<file path="config.mk">
export PLATFORM = ihp-sg13g2
export DESIGN_NAME = sdram_port_arbiter
export DESIGN_NICKNAME = d
export VERILOG_FILES = /design/src/rtl/sdram_port_arbiter.sv
export SDC_FILE = /design/constraint.sdc
export NUM_CORES = 1
export LEC_CHECK = 0
export BUFFER_PORTS_ARGS = -buffer_cell sg13g2_buf_2
export CAP_MARGIN = 0
export CORE_MARGIN = 20
export CORE_UTILIZATION = 43
export CTS_BUF_LIST = sg13g2_buf_2 sg13g2_buf_4 sg13g2_buf_8
export DETAILED_ROUTE_END_ITERATION = 8
export PLACE_DENSITY = 0.83
export SKIP_LAST_GASP = 1
export SLEW_MARGIN = 30
export SYNTH_ARGS = -nofsm -noshare
export SYNTH_HDL_FRONTEND = slang
export SYNTH_SLANG_ARGS = --single-unit
export TNS_END_PERCENT = 50
</file>
<file path="constraint.sdc">
create_clock -name i_sys_clk -period 1.2 [get_ports i_sys_clk]
set_input_delay 0.12 -clock i_sys_clk [delete_from_list [all_inputs] [get_ports i_sys_clk]]
set_output_delay 0.12 -clock i_sys_clk [all_outputs]
set_load 0.01 [all_outputs]
</file>
<file path="src/rtl/sdram_port_arbiter.sv">
// Round-robin arbiter sharing one single-word sdram_ctrl request interface
// among NumPorts requesters, one transaction in flight, read data routed to owner.
module sdram_port_arbiter #(
    parameter int NumPorts  = 3,
    parameter int AddrWidth = 22,
    parameter int DataWidth = 16,
    parameter int RdTimeout = 64
) (
    input  logic                           i_sys_clk,
    input  logic                           i_rst,
    input  logic [NumPorts-1:0]            i_req,
    input  logic [NumPorts-1:0]            i_we,
    input  logic [NumPorts*AddrWidth-1:0]  i_addr,
    input  logic [NumPorts*DataWidth-1:0]  i_wdata,
    output logic [NumPorts-1:0]            o_gnt,
    output logic [NumPorts-1:0]            o_rd_valid,
    output logic [NumPorts-1:0]            o_rd_err,
    output logic [DataWidth-1:0]           o_rd_data,
    output logic                           o_ctrl_wr_req,
    output logic                           o_ctrl_rd_req,
    output logic [AddrWidth-1:0]           o_ctrl_addr,
    output logic [DataWidth-1:0]           o_ctrl_wdata,
    input  logic                           i_ctrl_ready,
    input  logic                           i_ctrl_rd_valid,
    input  logic [DataWidth-1:0]           i_ctrl_rd_data
);

    localparam int IdxW = $clog2(NumPorts);
    localparam int CntW = $clog2(RdTimeout) + 1;

    typedef enum logic [1:0] {
        IDLE    = 2'd0,
        ISSUE   = 2'd1,
        WR_WAIT = 2'd2,
        RD_WAIT = 2'd3
    } state_t;

    state_t                state_q, state_d;
    logic [IdxW-1:0]       ptr_q, ptr_d;
    logic [IdxW-1:0]       idx_q, idx_d;
    logic                  we_q, we_d;
    logic                  holdoff_q, holdoff_d;
    logic [CntW-1:0]       cnt_q, cnt_d;
    logic [NumPorts-1:0]   gnt_q, gnt_d;
    logic [NumPorts-1:0]   rd_valid_q, rd_valid_d;
    logic [NumPorts-1:0]   rd_err_q, rd_err_d;
    logic [DataWidth-1:0]  rd_data_q, rd_data_d;
    logic                  wr_req_q, wr_req_d;
    logic                  rd_req_q, rd_req_d;
    logic [AddrWidth-1:0]  addr_q, addr_d;
    logic [DataWidth-1:0]  wdata_q, wdata_d;

    logic                  sel_found_s;
    logic [IdxW-1:0]       sel_idx_s;
    logic [IdxW:0]         cand_s;

    // Round-robin pick: scan downward so the candidate nearest the pointer wins.
    always_comb begin
        sel_found_s = 1'b0;
        sel_idx_s   = '0;
        cand_s      = '0;
        for (int k = NumPorts - 1; k >= 0; k--) begin
            cand_s = {1'b0, ptr_q} + (IdxW + 1)'(k);
            if (cand_s >= (IdxW + 1)'(NumPorts)) begin
                cand_s = cand_s - (IdxW + 1)'(NumPorts);
            end else begin
                cand_s = cand_s;
            end
            if (i_req[cand_s[IdxW-1:0]]) begin
                sel_found_s = 1'b1;
                sel_idx_s   = cand_s[IdxW-1:0];
            end else begin
                sel_found_s = sel_found_s;
            end
        end
    end

    // Next-state and registered-output computation for the transaction FSM.
    always_comb begin
        state_d    = state_q;
        ptr_d      = ptr_q;
        idx_d      = idx_q;
        we_d       = we_q;
        holdoff_d  = holdoff_q;
        cnt_d      = cnt_q;
        gnt_d      = '0;
        rd_valid_d = '0;
        rd_err_d   = '0;
        rd_data_d  = rd_data_q;
        wr_req_d   = 1'b0;
        rd_req_d   = 1'b0;
        addr_d     = addr_q;
        wdata_d    = wdata_q;
        case (state_q)
            IDLE: begin
                if (sel_found_s && i_ctrl_ready) begin
                    idx_d            = sel_idx_s;
                    we_d             = i_we[sel_idx_s];
                    addr_d           = i_addr[sel_idx_s*AddrWidth +: AddrWidth];
                    wdata_d          = i_wdata[sel_idx_s*DataWidth +: DataWidth];
                    gnt_d[sel_idx_s] = 1'b1;
                    ptr_d            = (sel_idx_s == IdxW'(NumPorts - 1)) ? '0 : sel_idx_s + IdxW'(1);
                    state_d          = ISSUE;
                end else begin
                    state_d = IDLE;
                end
            end
            ISSUE: begin
                if (we_q) begin
                    wr_req_d  = 1'b1;
                    holdoff_d = 1'b1;
                    state_d   = WR_WAIT;
                end else begin
                    rd_req_d = 1'b1;
                    cnt_d    = '0;
                    state_d  = RD_WAIT;
                end
            end
            WR_WAIT: begin
                // The controller may still report ready in the cycle it sees our request.
                if (holdoff_q) begin
                    holdoff_d = 1'b0;
                end else if (i_ctrl_ready) begin
                    state_d = IDLE;
                end else begin
                    state_d = WR_WAIT;
                end
            end
            RD_WAIT: begin
                if (i_ctrl_rd_valid) begin
                    rd_data_d         = i_ctrl_rd_data;
                    rd_valid_d[idx_q] = 1'b1;
                    cnt_d             = '0;
                    state_d           = IDLE;
                end else if (cnt_q == CntW'(RdTimeout - 1)) begin
                    rd_err_d[idx_q] = 1'b1;
                    cnt_d           = '0;
                    state_d         = IDLE;
                end else begin
                    cnt_d = cnt_q + CntW'(1);
                end
            end
            default: begin
                state_d = IDLE;
            end
        endcase
    end

    // State and output registers with synchronous reset.
    always_ff @(posedge i_sys_clk) begin
        if (i_rst) begin
            state_q    <= IDLE;
            ptr_q      <= '0;
            idx_q      <= '0;
            we_q       <= 1'b0;
            holdoff_q  <= 1'b0;
            cnt_q      <= '0;
            gnt_q      <= '0;
            rd_valid_q <= '0;
            rd_err_q   <= '0;
            rd_data_q  <= '0;
            wr_req_q   <= 1'b0;
            rd_req_q   <= 1'b0;
            addr_q     <= '0;
            wdata_q    <= '0;
        end else begin
            state_q    <= state_d;
            ptr_q      <= ptr_d;
            idx_q      <= idx_d;
            we_q       <= we_d;
            holdoff_q  <= holdoff_d;
            cnt_q      <= cnt_d;
            gnt_q      <= gnt_d;
            rd_valid_q <= rd_valid_d;
            rd_err_q   <= rd_err_d;
            rd_data_q  <= rd_data_d;
            wr_req_q   <= wr_req_d;
            rd_req_q   <= rd_req_d;
            addr_q     <= addr_d;
            wdata_q    <= wdata_d;
        end
    end

    assign o_gnt         = gnt_q;
    assign o_rd_valid    = rd_valid_q;
    assign o_rd_err      = rd_err_q;
    assign o_rd_data     = rd_data_q;
    assign o_ctrl_wr_req = wr_req_q;
    assign o_ctrl_rd_req = rd_req_q;
    assign o_ctrl_addr   = addr_q;
    assign o_ctrl_wdata  = wdata_q;

endmodule
</file>
<file path="ihp-sg13g2_excerpts/config.mk">
# Some lines of ihp-sg13g2/config.mk
# The design's config.mk overrides what is set with ?=.
export DONT_USE_CELLS += \
sg13g2_lgcp_1 \
sg13g2_sighold \
sg13g2_slgcp_1 \
sg13g2_dfrbp_2
export IO_PLACER_V ?= Metal2
export IO_PLACER_H ?= Metal3
export MIN_ROUTING_LAYER    ?= Metal2
export MAX_ROUTING_LAYER    ?= Metal5
</file>
<file path="ihp-sg13g2_excerpts/tech.lef">
# Some lines of ihp-sg13g2/lef/sg13g2_tech.lef
LAYER Metal2
  TYPE ROUTING ;
  DIRECTION VERTICAL ;
  PITCH 0.48 ;
  WIDTH 0.20 ;
END Metal2
LAYER Metal3
  TYPE ROUTING ;
  DIRECTION HORIZONTAL ;
  PITCH 0.42 ;
  WIDTH 0.20 ;
END Metal3
LAYER Metal4
  TYPE ROUTING ;
  DIRECTION VERTICAL ;
  PITCH 0.48 ;
  WIDTH 0.20 ;
END Metal4
LAYER Metal5
  TYPE ROUTING ;
  DIRECTION HORIZONTAL ;
  PITCH 0.42 ;
  WIDTH 0.20 ;
END Metal5
# Some lines of ihp-sg13g2/lef/sg13g2_stdcell.lef
SITE CoreSite
  CLASS CORE ;
  SIZE 0.48 BY 3.78 ;
END CoreSite
</file>
<file path="ihp-sg13g2_excerpts/setRC.tcl">
# Some lines of ihp-sg13g2/setRC.tcl
# Resistance in kohm and capacitance in pF, per um of wire. Final timing uses extracted values instead.
set_layer_rc -layer Metal2 -resistance 2.53519E-03 -capacitance 1.69121E-04
set_layer_rc -layer Metal3 -resistance 1.54329E-03 -capacitance 1.82832E-04
set_layer_rc -layer Metal4 -resistance 6.31424E-04 -capacitance 1.66454E-04
set_layer_rc -layer Metal5 -resistance 6.84051E-04 -capacitance 8.57431E-05
set_wire_rc -signal -resistance 2.07259E-03 -capacitance 1.73072E-04
set_wire_rc -clock -resistance 2.48603E-03 -capacitance 1.44812E-04
</file>
<file path="ihp-sg13g2_excerpts/cells.lib">
/* Parts of the Liberty data used for synthesis and timing (excerpt, values as in the source). It
   holds, for a selection of cell families, the type with the most total area after synthesis (run
   1). Some cells of the worst setup path after layout (run 1) are included. Delay tables are given
   for some arcs of that path, cut to the rows and columns near its slews and loads. Further tables
   are examples, with their first few index points only. Other cells, attributes and tables are
   omitted. */
/* ihp-sg13g2/lib/sg13g2_stdcell_typ_1p20V_25C.lib */
library (sg13g2_stdcell_typ_1p20V_25C) {
  delay_model : table_lookup;
  capacitive_load_unit (1,pf);
  leakage_power_unit : "1pW";
  time_unit : "1ns";
  voltage_unit : "1V";
  nom_temperature : 25;
  nom_voltage : 1.2;
  operating_conditions (sg13g2_stdcell_typ_1p20V_25C) {
    process : 1;
    temperature : 25;
    voltage : 1.2;
  }
  power_lut_template (POWER_7x7ds1) {
    variable_1 : input_transition_time;
    variable_2 : total_output_net_capacitance;
  }
  lu_table_template (TIMING_DELAY_7x7ds1) {
    variable_1 : input_net_transition;
    variable_2 : total_output_net_capacitance;
  }
  power_lut_template (passive_POWER_7x1ds1) {
    variable_1 : input_transition_time;
  }
  cell (sg13g2_and3_1) {
    area : 12.7008;
    pin (X) {
      direction : "output";
      function : "(A*B*C)";
      timing () {
        related_pin : "C";
        timing_sense : positive_unate;
        timing_type : combinational;
        cell_rise (TIMING_DELAY_7x7ds1) {
          index_1 ("0.0186, 0.0966, 0.174, 0.3294");
          index_2 ("0.001, 0.0234, 0.039");
          values ( \
            "0.102966, 0.178324, 0.22243", \
            "0.132, 0.208011, 0.252019", \
            "0.152779, 0.230248, 0.274508", \
            "0.18448, 0.264937, 0.309197" \
          );
        }
      }
    }
    pin (A) {
      direction : "input";
      capacitance : 0.00253572;
      rise_capacitance : 0.0025286;
      fall_capacitance : 0.00254283;
    }
    pin (B) {
      direction : "input";
      capacitance : 0.00251441;
      rise_capacitance : 0.00255653;
      fall_capacitance : 0.00247229;
    }
    pin (C) {
      direction : "input";
      capacitance : 0.00252248;
      rise_capacitance : 0.00257661;
      fall_capacitance : 0.00246835;
    }
  }
  cell (sg13g2_dfrbpq_1) {
    area : 48.9888;
    cell_leakage_power : 510.516;
    pin (Q) {
      direction : "output";
      function : "IQ";
      timing () {
        related_pin : "CLK";
        timing_sense : non_unate;
        timing_type : rising_edge;
        cell_rise (TIMING_DELAY_7x7ds1) {
          index_1 ("0.0186, 0.0966, 0.174");
          index_2 ("0.001, 0.0234");
          values ( \
            "0.156312, 0.221556", \
            "0.193883, 0.259702", \
            "0.219552, 0.28525" \
          );
        }
      }
    }
    pin (CLK) {
      direction : "input";
      capacitance : 0.00276968;
      rise_capacitance : 0.00296935;
      fall_capacitance : 0.00253673;
      internal_power () {
        rise_power (passive_POWER_7x1ds1) {
          index_1 ("0.0186, 0.0966, 0.174");
          values ( \
            "0.0110468, 0.0106605, 0.0106869" \
          );
        }
      }
    }
    pin (D) {
      direction : "input";
      capacitance : 0.00141962;
      rise_capacitance : 0.00140953;
      fall_capacitance : 0.00142972;
    }
    pin (RESET_B) {
      direction : "input";
      capacitance : 0.00508666;
      rise_capacitance : 0.00509659;
      fall_capacitance : 0.00507838;
    }
    ff (IQ,IQN) {
      clear : "RESET_B'";
      clocked_on : "CLK";
      next_state : "D";
    }
  }
  cell (sg13g2_nand2_1) {
    area : 7.2576;
    cell_leakage_power : 81.2456;
    pin (Y) {
      direction : "output";
      function : "!(A*B)";
    }
    pin (A) {
      direction : "input";
      capacitance : 0.00288593;
      rise_capacitance : 0.00292764;
      fall_capacitance : 0.00284422;
    }
    pin (B) {
      direction : "input";
      capacitance : 0.00297812;
      rise_capacitance : 0.00309603;
      fall_capacitance : 0.0028602;
    }
  }
  cell (sg13g2_nand3_1) {
    area : 9.072;
    pin (Y) {
      direction : "output";
      function : "!(A*B*C)";
      timing () {
        related_pin : "C";
        timing_sense : negative_unate;
        timing_type : combinational;
        cell_fall (TIMING_DELAY_7x7ds1) {
          index_1 ("0.0186, 0.0966");
          index_2 ("0.001, 0.0234, 0.039");
          values ( \
            "0.0571511, 0.192513, 0.285443", \
            "0.0828929, 0.223763, 0.317191" \
          );
        }
      }
    }
    pin (A) {
      direction : "input";
      capacitance : 0.00287977;
      rise_capacitance : 0.00291574;
      fall_capacitance : 0.0028438;
    }
    pin (B) {
      direction : "input";
      capacitance : 0.00300949;
      rise_capacitance : 0.00311491;
      fall_capacitance : 0.00290407;
    }
    pin (C) {
      direction : "input";
      capacitance : 0.00297917;
      rise_capacitance : 0.00310025;
      fall_capacitance : 0.00285809;
    }
  }
  cell (sg13g2_nand3b_1) {
    area : 12.7008;
    pin (Y) {
      direction : "output";
      function : "!(!A_N*B*C)";
      timing () {
        related_pin : "A_N";
        timing_sense : positive_unate;
        timing_type : combinational;
        cell_fall (TIMING_DELAY_7x7ds1) {
          index_1 ("0.0966, 0.174, 0.3294");
          index_2 ("0.001, 0.0234");
          values ( \
            "0.107709, 0.245637", \
            "0.127132, 0.265134", \
            "0.155041, 0.292877" \
          );
        }
      }
    }
    pin (A_N) {
      direction : "input";
      capacitance : 0.00222256;
      rise_capacitance : 0.00225252;
      fall_capacitance : 0.00219259;
    }
    pin (B) {
      direction : "input";
      capacitance : 0.00297309;
      rise_capacitance : 0.00307879;
      fall_capacitance : 0.00286738;
    }
    pin (C) {
      direction : "input";
      capacitance : 0.00298984;
      rise_capacitance : 0.00311115;
      fall_capacitance : 0.00286853;
    }
  }
  cell (sg13g2_nor4_1) {
    area : 10.8864;
    pin (Y) {
      direction : "output";
      function : "!(A+B+C+D)";
      timing () {
        related_pin : "D";
        timing_sense : negative_unate;
        timing_type : combinational;
        cell_rise (TIMING_DELAY_7x7ds1) {
          index_1 ("0.0966, 0.174");
          index_2 ("0.001, 0.0234, 0.039");
          values ( \
            "0.0957404, 0.36616, 0.550425", \
            "0.114737, 0.393262, 0.577371" \
          );
        }
      }
    }
    pin (A) {
      direction : "input";
      capacitance : 0.00298675;
      rise_capacitance : 0.0029524;
      fall_capacitance : 0.00302109;
    }
    pin (B) {
      direction : "input";
      capacitance : 0.003003;
      rise_capacitance : 0.00299387;
      fall_capacitance : 0.00301212;
    }
    pin (C) {
      direction : "input";
      capacitance : 0.00297233;
      rise_capacitance : 0.00298617;
      fall_capacitance : 0.00295848;
    }
    pin (D) {
      direction : "input";
      capacitance : 0.00283259;
      rise_capacitance : 0.00292446;
      fall_capacitance : 0.00274073;
    }
  }
  cell (sg13g2_o21ai_1) {
    area : 9.072;
    cell_leakage_power : 126.64;
    pin (Y) {
      direction : "output";
      function : "!((A1+A2)*B1)";
      internal_power () {
        related_pin : "B1";
        rise_power (POWER_7x7ds1) {
          index_1 ("0.0186, 0.0966");
          index_2 ("0.001, 0.0234");
          values ( \
            "0.00172614, 0.00224959", \
            "0.00156982, 0.00200902" \
          );
        }
      }
    }
    pin (A1) {
      direction : "input";
      capacitance : 0.00337155;
      rise_capacitance : 0.00346418;
      fall_capacitance : 0.00327892;
    }
    pin (A2) {
      direction : "input";
      capacitance : 0.0033406;
      rise_capacitance : 0.00352754;
      fall_capacitance : 0.00315366;
    }
    pin (B1) {
      direction : "input";
      capacitance : 0.00320963;
      rise_capacitance : 0.00329962;
      fall_capacitance : 0.00311964;
    }
  }
}
</file>
; Yosys cells after proc, flatten, opt, wreduce, memory -nomap -nowiden
; Cells that the tools add are included.
[classes]
n_mux = 37
n_addsub = 7
n_lt_le_gt_ge = 10
mul = 1
n_reduce_logical = 15
n_eq_ne = 9
bitwise = 6
shift = 2
[op_table]
columns = operator, n
row1 = indexed part select 66 x 8 -> 22 bit, 1
row2 = indexed part select 48 x 7 -> 16 bit, 1
row3 = 2-to-1 mux 2 bit, 11
row4 = 2-to-1 mux 7 bit, 3
row5 = "less-than comparator 2 x 3 -> 1 bit, second input constant", 5
row6 = 2-to-1 mux 1 bit, 14
row7 = one-hot mux 7 bit (2 select lines), 1
row8 = AND reduction 2 bit, 5
row9 = binary-select mux 1 bit (select 2 bit), 4
row10 = one-hot mux 2 bit (4 select lines), 1
row11 = "adder 7 x 1 -> 7 bit, second input constant", 1
row12 = "equality test 7 x 6 -> 1 bit, second input constant", 1
row13 = "equality test 2 bit, second input constant", 3
row14 = "greater-or-equal comparator 3 x 2 -> 1 bit, second input constant", 2
row15 = "multiplier 2 x 4 -> 6 bit, second input constant", 1
row16 = "!= test 2 bit, second input constant", 3
row17 = inverter 1 bit, 6
row18 = OR reduction 3 bit, 2
row19 = "subtractor 2 bit, second input constant", 3
row20 = demux 1 bit (select 2 bit), 2
row21 = "greater-or-equal comparator 2 x 1 -> 1 bit, second input constant", 2
row22 = nonzero test 2 bit, 2
row23 = OR reduction 4 bit, 1
row24 = "adder 2 x 1 -> 3 bit, second input constant", 1
row25 = 9 further kinds, 11
[totals]
output_inout_bits = 65
input_bits = 140
regBits = 80
elab_cells = 101

; Depth between registers and ports, before layout
; Gate-level depths: netlist (run 1).
[logic_depth]
depth_word = 12
depth_mapped = 8
ltp_nobuf = 5

; Worst setup path after synthesis (run 1)
; Ideal clock, no wire load.
[synth_timing]
path_type = register to register
start = register state_q[0]
end = register wdata_q[2], in the netlist o_ctrl_wdata[2]
synth_period_minus_slack_ns = 1.040
setup_time_ns = 0.127
path_buffers = 2
arrival_time_ns = 0.913
path_slack_ns = 0.160
stages_incl_launch_ff = 8
t_required_ns = 1.073
path_cell_list = dfrbpq_1 > nor2_1 > nand3_1 > nor2_2 > buf_8 > buf_8 > o21ai_1 > o21ai_1
[synth_via]
elab_chain_cells = 2
[synth_rtl]
columns = item, line_no
row1 = start: declaration, 38  ; state_t state_q, state_d;
row2 = start signal: assignment, 167  ; state_q <= state_d;
row3 = logical NOT 2 bit, 94  ; case (state_q)
row4 = AND reduction 2 bit (no line), n/a
row5 = end signal: assignment, 180  ; wdata_q <= wdata_d;
row6 = end: declaration, 51  ; logic [DataWidth-1:0] wdata_q, wdata_d;
; Every way passes these cells.
; A chain may end at the register's enable or synchronous reset.

; Worst setup path after layout (run 1)
[layout_timing]
start = register cnt_q[0]
end = register rd_err_q[0], in the netlist o_rd_err[0]
[layout_via]
elab_chain_cells = 3
[layout_rtl]
columns = item, line_no
row1 = start: declaration, 43  ; logic [CntW-1:0] cnt_q, cnt_d;
row2 = start signal: assignment, 172  ; cnt_q <= cnt_d;
row3 = equality test 7 x 6 -> 1 bit, 135  ; end else if (cnt_q == CntW'(RdTimeout - 1)) begin
row4 = inverter 1 bit (no line), n/a
row5 = OR reduction 4 bit (no line), n/a
row6 = end signal: assignment, 175  ; rd_err_q <= rd_err_d;
row7 = end: declaration, 46  ; logic [NumPorts-1:0] rd_err_q, rd_err_d;
; Every way passes these cells.

; Cells and area after synthesis (run 1), for the excerpt's cell types
[synth_cell_usage]
columns = cell, n, total_area_um2
row1 = dfrbpq_1, 79, 3870.1
row2 = o21ai_1, 165, 1496.9
row3 = nand2_1, 76, 551.6
row4 = nand3b_1, 7, 88.9
row5 = and3_1, 4, 50.8
row6 = nand3_1, 5, 45.4
row7 = nor4_1, 2, 21.8
row8 = other types (17), 152, 1184.8
row9 = total, 490, 7310.2

; Worst setup path after layout (run 1), arc by arc
; Extracted parasitics: loads include the wires, and delays are computed at the effective capacitance, not at the whole load.
[layout_launch]
path_type = register to register
launch_clock_arrival_ns = 0.3265
[layout_path_arcs]
columns = cell, pins, edges, wire_delay_in_ns, input_transition_ns, fanout, output_load_pF, cell_delay_ns, out_arrival_ns
row1 = dfrbpq_1, CLK to Q, rise to rise, 0.0000, 0.0330, 4, 0.0145, 0.2025, 0.5290
row2 = and2_1, A to X, rise to rise, 0.0001, 0.0672, 5, 0.0240, 0.1573, 0.6864
row3 = and3_1, C to X, rise to rise, 0.0003, 0.1056, 2, 0.0080, 0.1581, 0.8448
row4 = nand3_1, C to Y, rise to fall, 0.0000, 0.0506, 3, 0.0120, 0.1355, 0.9803
row5 = nand3b_1, A_N to Y, fall to fall, 0.0001, 0.1266, 3, 0.0131, 0.1894, 1.1699
row6 = nor4_1, D to Y, fall to rise, 0.0001, 0.1431, 1, 0.0032, 0.1339, 1.3039
[layout_path_end]
arrival_time_ns = 1.3039
t_required_ns = 1.3788
path_slack_ns = 0.0749

==> results of run 1 <==
metrics by stage:
stage | TNS (ns) | area, µm² | hold WS, ns
2_1_floorplan | 0 | 7880 | 0.226
3_3_place_gp | 0 | 9850 | 0.271
3_5_place_dp | 0 | 9850 | 0.276
4_1_cts | 0 | 10500 | 0.00513
5_1_grt | -0.0695 | 10600 | 0.000347
6_report | 0 | 10600 | 0.0178
state kept, by name, summed over array words and instances, names as in the netlist:
name and count:
o_ctrl_wdata 16, o_ctrl_wr_req 1, o_rd_err 3, o_gnt 3, we_q 1, idx_q 2, state_q 2, o_rd_data 16
ptr_q 1, o_rd_valid 3, holdoff_q 1, o_ctrl_addr 22, o_ctrl_rd_req 1, cnt_q 7
logic make-up after synthesis:
group           after synthesis  share of synthesized area [%]
buf+inv                      80                           7.52
compound gates              197                           24.5
flops                        79                           52.9
other cells                   1                         0.0993
xor+xnor                      1                          0.199
simple gates                132                           14.8
power by group through the flow:
| stage | Combinational (µW) | Sequential [µW] | Clock (µW) |
|---|---|---|---|
| 2_1_floorplan | 369 | 3900 | 0 |
| 3_3_place_gp | 774 | 3880 | 0 |
| 3_5_place_dp | 798 | 3890 | 0 |
| 4_1_cts | 834 | 3850 | 1710 |
| 5_1_grt | 949 | 3860 | 1800 |
| 6_report | 862 | 3850 | 1670 |
Yosys cell counts (all sizes together):
library cell | n | area share, %
nand3b | 7 | 1.2
nand4 | 1 | 0.15
nand2 | 76 | 7.5
nor4 | 2 | 0.30
nor3 | 4 | 0.50
a22oi | 1 | 0.15
nor2b | 2 | 0.25
dfrbpq | 79 | 53
buf | 36 | 4.2
o21ai | 165 | 20
and3 | 4 | 0.69
and2 | 4 | 0.50
a21oi | 31 | 3.8
xor2 | 1 | 0.20
nand3 | 5 | 0.62
or3 | 1 | 0.17
inv | 44 | 3.3
or2 | 3 | 0.37
tiehi | 1 | 0.099
nor2 | 18 | 1.8
nand2b | 5 | 0.62
timing repair:
action                                  CTS  global route
setup buffers                             0             5
hold buffers                             17             1
gates resized for setup                   0             9
endpoints found under the hold margin    17             1
endpoints found under the setup margin    0            39
final cells by class:
class | instances | area (µm²) | area share [%]
tie cells | 79 | 573 | 5.41
repair buffers | 279 | 2640 | 24.9
multi-input cells | 330 | 2880 | 27.2
clock buffers | 17 | 392 | 3.70
inverters | 44 | 240 | 2.26
flip-flops and latches | 79 | 3870 | 36.5
clock inverters | 1 | 5.44 | 0.0513
critical path, cell delays in order (launching register included):
cell and delay [ns]:
dfrbpq_1 0.20, and2_1 0.16, and3_1 0.16, nand3_1 0.14, nand3b_1 0.19, nor4_1 0.13
worst paths after layout:
path                      to            from  slack [ns]
max              o_rd_err[0]        cnt_q[0]        0.07
min          o_ctrl_wdata[6]     i_wdata[38]        0.02
max reg2reg      o_rd_err[0]        cnt_q[0]        0.07
min reg2reg   o_ctrl_addr[8]  o_ctrl_addr[8]        0.28
metal layers:
| metal | vias to the layer above | GRT usage [%] |
|---|---|---|
| Metal4 | 6 | 0.380 |
| Metal1 | 2305 | - |
| Metal3 | 145 | 15.3 |
| Metal2 | 1966 | 23.1 |
| Metal5 | - | 0 |
cell usage in the layout (no fill, tap or decap), drive strengths merged, types with 5 or more instances in the layout:
| cell type | n |
|---|---|
| nand2b | 5 |
| dfrbpq | 79 |
| inv | 45 |
| nor2 | 18 |
| nand3 | 5 |
| buf | 278 |
| o21ai | 165 |
| tiehi | 79 |
| a21oi | 31 |
| nand2 | 76 |
| dlygate4sd3 | 18 |
| nand3b | 7 |
==> impl_metrics.ini, run 1 <==
[min_path]
min_path_type = in -> reg
whs_path_depth = 3

[final_layout]
area_delta_synth_final_pct = 45.0
fillCellCount = 824
final_nets = 970
fin_util_pct = 65.3
drive_above_1_share_pct = 29.2
fin_cells = 829
antenna_cells = 0

[timing]
hold_violations = 0
finalCritPeriodShare_pct = 93.8
tightest_slew_ns = 0.339
fin_ws_ns = 0.0749
rsz0062_at_grt = yes
clock_skew_ns = 0.00392
fmax_mhz = 889
final_max_slew_viol_count = 0
maxSlewHeadroom_pct = 86.5
setup_violations = 0
drv_fanout = 1
fin_crit_ns = 1.13

[floorplanning]
io_pins = 205
rows = 33
initial_core_util_pct = 45.1
die-area_um2 = 29000
fp.dieW_um = 170
coreArea_um2 = 16200
tapcell.inserted = 0
die_h_um = 170

[critical_path]
rr_worst_depth = 5
start_kind = flop
critPathKind = reg -> reg
required_ns = 1.38
crit_arrival_ns = 1.30
endpoint_kind = flop
crit_fanout = 5

[route]
totalWireLength_um = 20400
vias = 4422
wl_metal2_um = 10200
route.metal4.wl_um = 782
via_per_inst = 5.33
first_pass_iters = 4
ant_nets = 0
metal3_length_um = 9350
dr.max_layer_used = Metal5
drc = 0
initialDrtViolationCount = 203
wl_per_cell_um = 24.6

[power_and_ir_drop]
intPower_uw = 5180
combPwrFrac_pct = 13.5
leakagePower_uw = 0.421
power_density_nw_per_um2 = 602
power_uw = 6380
p_switching_uw = 1200
p_sw_share_pct = 18.8
pwr-share-clk_pct = 26.1
pwr-share-seq_pct = 60.4
vdd_drop_max_mv = 13.2

[grt]
grt_pass1_vias = 4469
antenna_found_initial = 0
grt-ovfl-total = 0
grt_first_pass_wirelength_um = 30400
grt_max_degree = 17
grt_usage_pct = 9.46

[clocking]
root_buffer = buf_4
htree_levels = 4
cts_tree = built
clock_path_buffers = 2
clock-sinks = 79
path_clk_slew_ns = 0.04
cts_buffers = 17
clkLatencyLatePin_ns = 0.33

[logic_synthesis]
ys_seq_area_share_pct = 52.9
ys_warn_count = 1
syn-instance-count = 490
ys_types = 24
synth_area_um2 = 7310
synth_area_per_cell_um2 = 14.9
ys_ff_latch = 79

[placed_design]
dp_cells = 788
io_buffer_count = 204
hpwl_um = 16600
place.gp.congestion = 0.638
pre_cts_slack_ns = 0.00520

[flow_run]
max_cap_violations = 0

[outcome]
violations = fanout limit
status = complete, but fails checks
No activity file was read; power rests on OpenSTA's default activity.
==> run 2, diff against run 1 <==
--- a/config.mk
+++ b/config.mk
@@ -8,10 +8,11 @@
 export BUFFER_PORTS_ARGS = -buffer_cell sg13g2_buf_2
 export CAP_MARGIN = 0
 export CORE_MARGIN = 20
-export CORE_UTILIZATION = 43
+export CORE_UTILIZATION = 49
 export CTS_BUF_LIST = sg13g2_buf_2 sg13g2_buf_4 sg13g2_buf_8
 export DETAILED_ROUTE_END_ITERATION = 8
-export PLACE_DENSITY = 0.83
+export GPL_ROUTABILITY_DRIVEN = 0
+export PLACE_DENSITY = 0.92
 export SKIP_LAST_GASP = 1
 export SLEW_MARGIN = 30
 export SYNTH_ARGS = -nofsm -noshare
==> run 2 against run 1 <==
Effect of this change: the flow still finishes with violations (fanout limit); flip-flop and latch count is the same; global-route usage rose by 1.3 points; clock power about the same; design area increased by 1.0%; combinational power increased by 5.0%; final cell count is 0.60% higher; core utilization grew 9.6 points; via count increased by 4.1%; clock skew about the same; fmax is 3.4% lower; wire length increased by 4.4%.
==> impl_metrics.ini, run 2 (synthesis gave the netlist of run 1 again) <==
[timing]
final_max_slew_viol_count = 0
fmax_mhz = 859
fin_crit_ns = 1.16
drv_fanout = 1
clock_skew_ns = 0.00368
finalCritPeriodShare_pct = 97.1
rsz0062_at_grt = yes
tightest_slew_ns = 0.259
maxSlewHeadroom_pct = 89.7
fin_ws_ns = 0.0352
setup_violations = 0
holdWs_ns = 0.0190
hold_violations = 0

[placed_design]
hpwl_um = 17200
io_buffer_count = 204
pre_cts_slack_ns = 0.0513
dp_cells = 791
placed_area_um2 = 9900

[final_layout]
fin_util_pct = 75.0
final_common_cell = buf_2
multi_input_area_um2 = 2890
final_nets = 975
final_area_um2 = 10700
fillCellCount = 616
drive_above_1_share_pct = 30.1
area_delta_synth_final_pct = 46.5
fin_cells = 834
final_cell_mix = buf_2 (222), o21ai_1 (165), tiehi (79), dfrbpq_1 (78), nand2_1 (76)
largest_register_ffs = 22
antenna_cells = 0
ff_latch_area_um2 = 3870

[route]
via_per_inst = 5.52
drc = 0
totalWireLength_um = 21300
initialDrtViolationCount = 306
first_pass_iters = 5
vias = 4605
wl_per_cell_um = 25.5
ant_nets = 0

[critical_path]
cp_slowest_cell = dfrbpq_1
cp.depth = 8
rr_worst_depth = 8
cp_cell_sequence = nand2b_1 -> a21oi_1 -> o21ai_1 -> buf_1 -> buf_8 -> buf_1 -> o21ai_1 -> o21ai_1
max_stage_delay_ns = 0.23
cp_num_buf_inv = 3
start_kind = flop
crit_fanout = 8
required_ns = 1.41
crit_arrival_ns = 1.38
critPathTopFamily = compound AO/OA/AOI/OAI gates
critPathKind = reg -> reg
cp_common_cell = o21ai_1
endpoint_kind = flop

[floorplanning]
coreArea_um2 = 14300
io_pins = 205
initial_core_util_pct = 51.2
die_h_um = 162
rows = 31
tapcell.inserted = 0
die-area_um2 = 26300
fp.dieW_um = 162

[flow_run]
max_cap_violations = 0

[grt]
grt_first_pass_wirelength_um = 31300
grt_max_degree = 17
grt-ovfl-total = 0
antenna_found_initial = 0
grt_usage_pct = 10.7
grt_pass1_vias = 4555

[power_and_ir_drop]
leakagePower_uw = 0.305
power_density_nw_per_um2 = 600
p_sw_share_pct = 19.0
intPower_uw = 5210
combPwrFrac_pct = 14.1
pwr-share-seq_pct = 60.0
pwr-share-clk_pct = 25.9
p_switching_uw = 1220
vdd_drop_max_mv = 10.4

[clocking]
cts_buffers = 17
clock_path_buffers = 2
path_clk_slew_ns = 0.03
cts_tree = built
clock-sinks = 79
clkLatencyLatePin_ns = 0.33
htree_levels = 4
root_buffer = buf_4

[min_path]
whs_path_depth = 3
min_path_type = in -> reg

[outcome]
violations = fanout limit
status = complete, but fails checks
-- run 2: cell count changes in the layout (fill, tap and decap cells not counted) --
cell / previous run / this run
buf_1: 39 / 34
buf_2: 217 / 222
buf_8: 18 / 20
dlygate4sd3_1: 18 / 20
buf_4: 4 / 5
nor2_1: 17 / 16
nor2_2: 1 / 2
-- run 2: repair_timing --
item	CTS	global route
setup buffers	0	5
resized for setup	0	12
endpoints found under the setup margin	0	38
hold buffers	19	1
endpoints found under the hold margin	18	1
-- run 2: layout make-up --
class,instances,share of cell area [%]
sequential,79,36.2
tie,79,5.35
multi-input combinational,330,27.0
clock buffer,17,3.66
inverter,44,2.24
clock inverter,1,0.0508
timing repair buffer,284,25.6
-- run 2: path summary, 6_finish.rpt --
kind | endpoint | slack, ns | start
setup reg to reg | o_ctrl_wdata[1] | 0.04 | ptr_q[0]
hold / removal | o_ctrl_addr[20] | 0.02 | i_addr[64]
hold reg to reg | o_ctrl_addr[4] | 0.28 | o_ctrl_addr[4]
setup / recovery | o_ctrl_wdata[1] | 0.04 | ptr_q[0]
-- run 2: tightest hold or removal path: cells and delay by family --
kind / cells / cell delay [ns]
buffers and inverters: 1 / 0.06
AOI/OAI and AO/OA: 2 / 0.14
-- run 2: routing by layer --
layer	GRT usage, %	wire length [µm]	share of wire (%)
Metal4	0.314	982	4.6
Metal3	16.3	9130	43
Metal5	0	8	0.038
Metal2	27.8	11200	52
-- run 2: power groups by stage --
| stage | clock network (µW) | registers (µW) | logic (µW) |
|---|---|---|---|
| 3_3_place_gp | 0 | 3880 | 793 |
| 6_report | 1670 | 3850 | 905 |
| 5_1_grt | 1790 | 3860 | 986 |
| 3_5_place_dp | 0 | 3890 | 823 |
| 4_1_cts | 1690 | 3850 | 863 |
| 2_1_floorplan | 0 | 3900 | 369 |
-- run 2: metrics by stage --
step,total power (µW),setup TNS [ns]
3_5_place_dp,4710,0
5_1_grt,6640,-0.278
4_1_cts,6410,0
2_1_floorplan,4270,0
3_3_place_gp,4670,0
6_report,6430,0
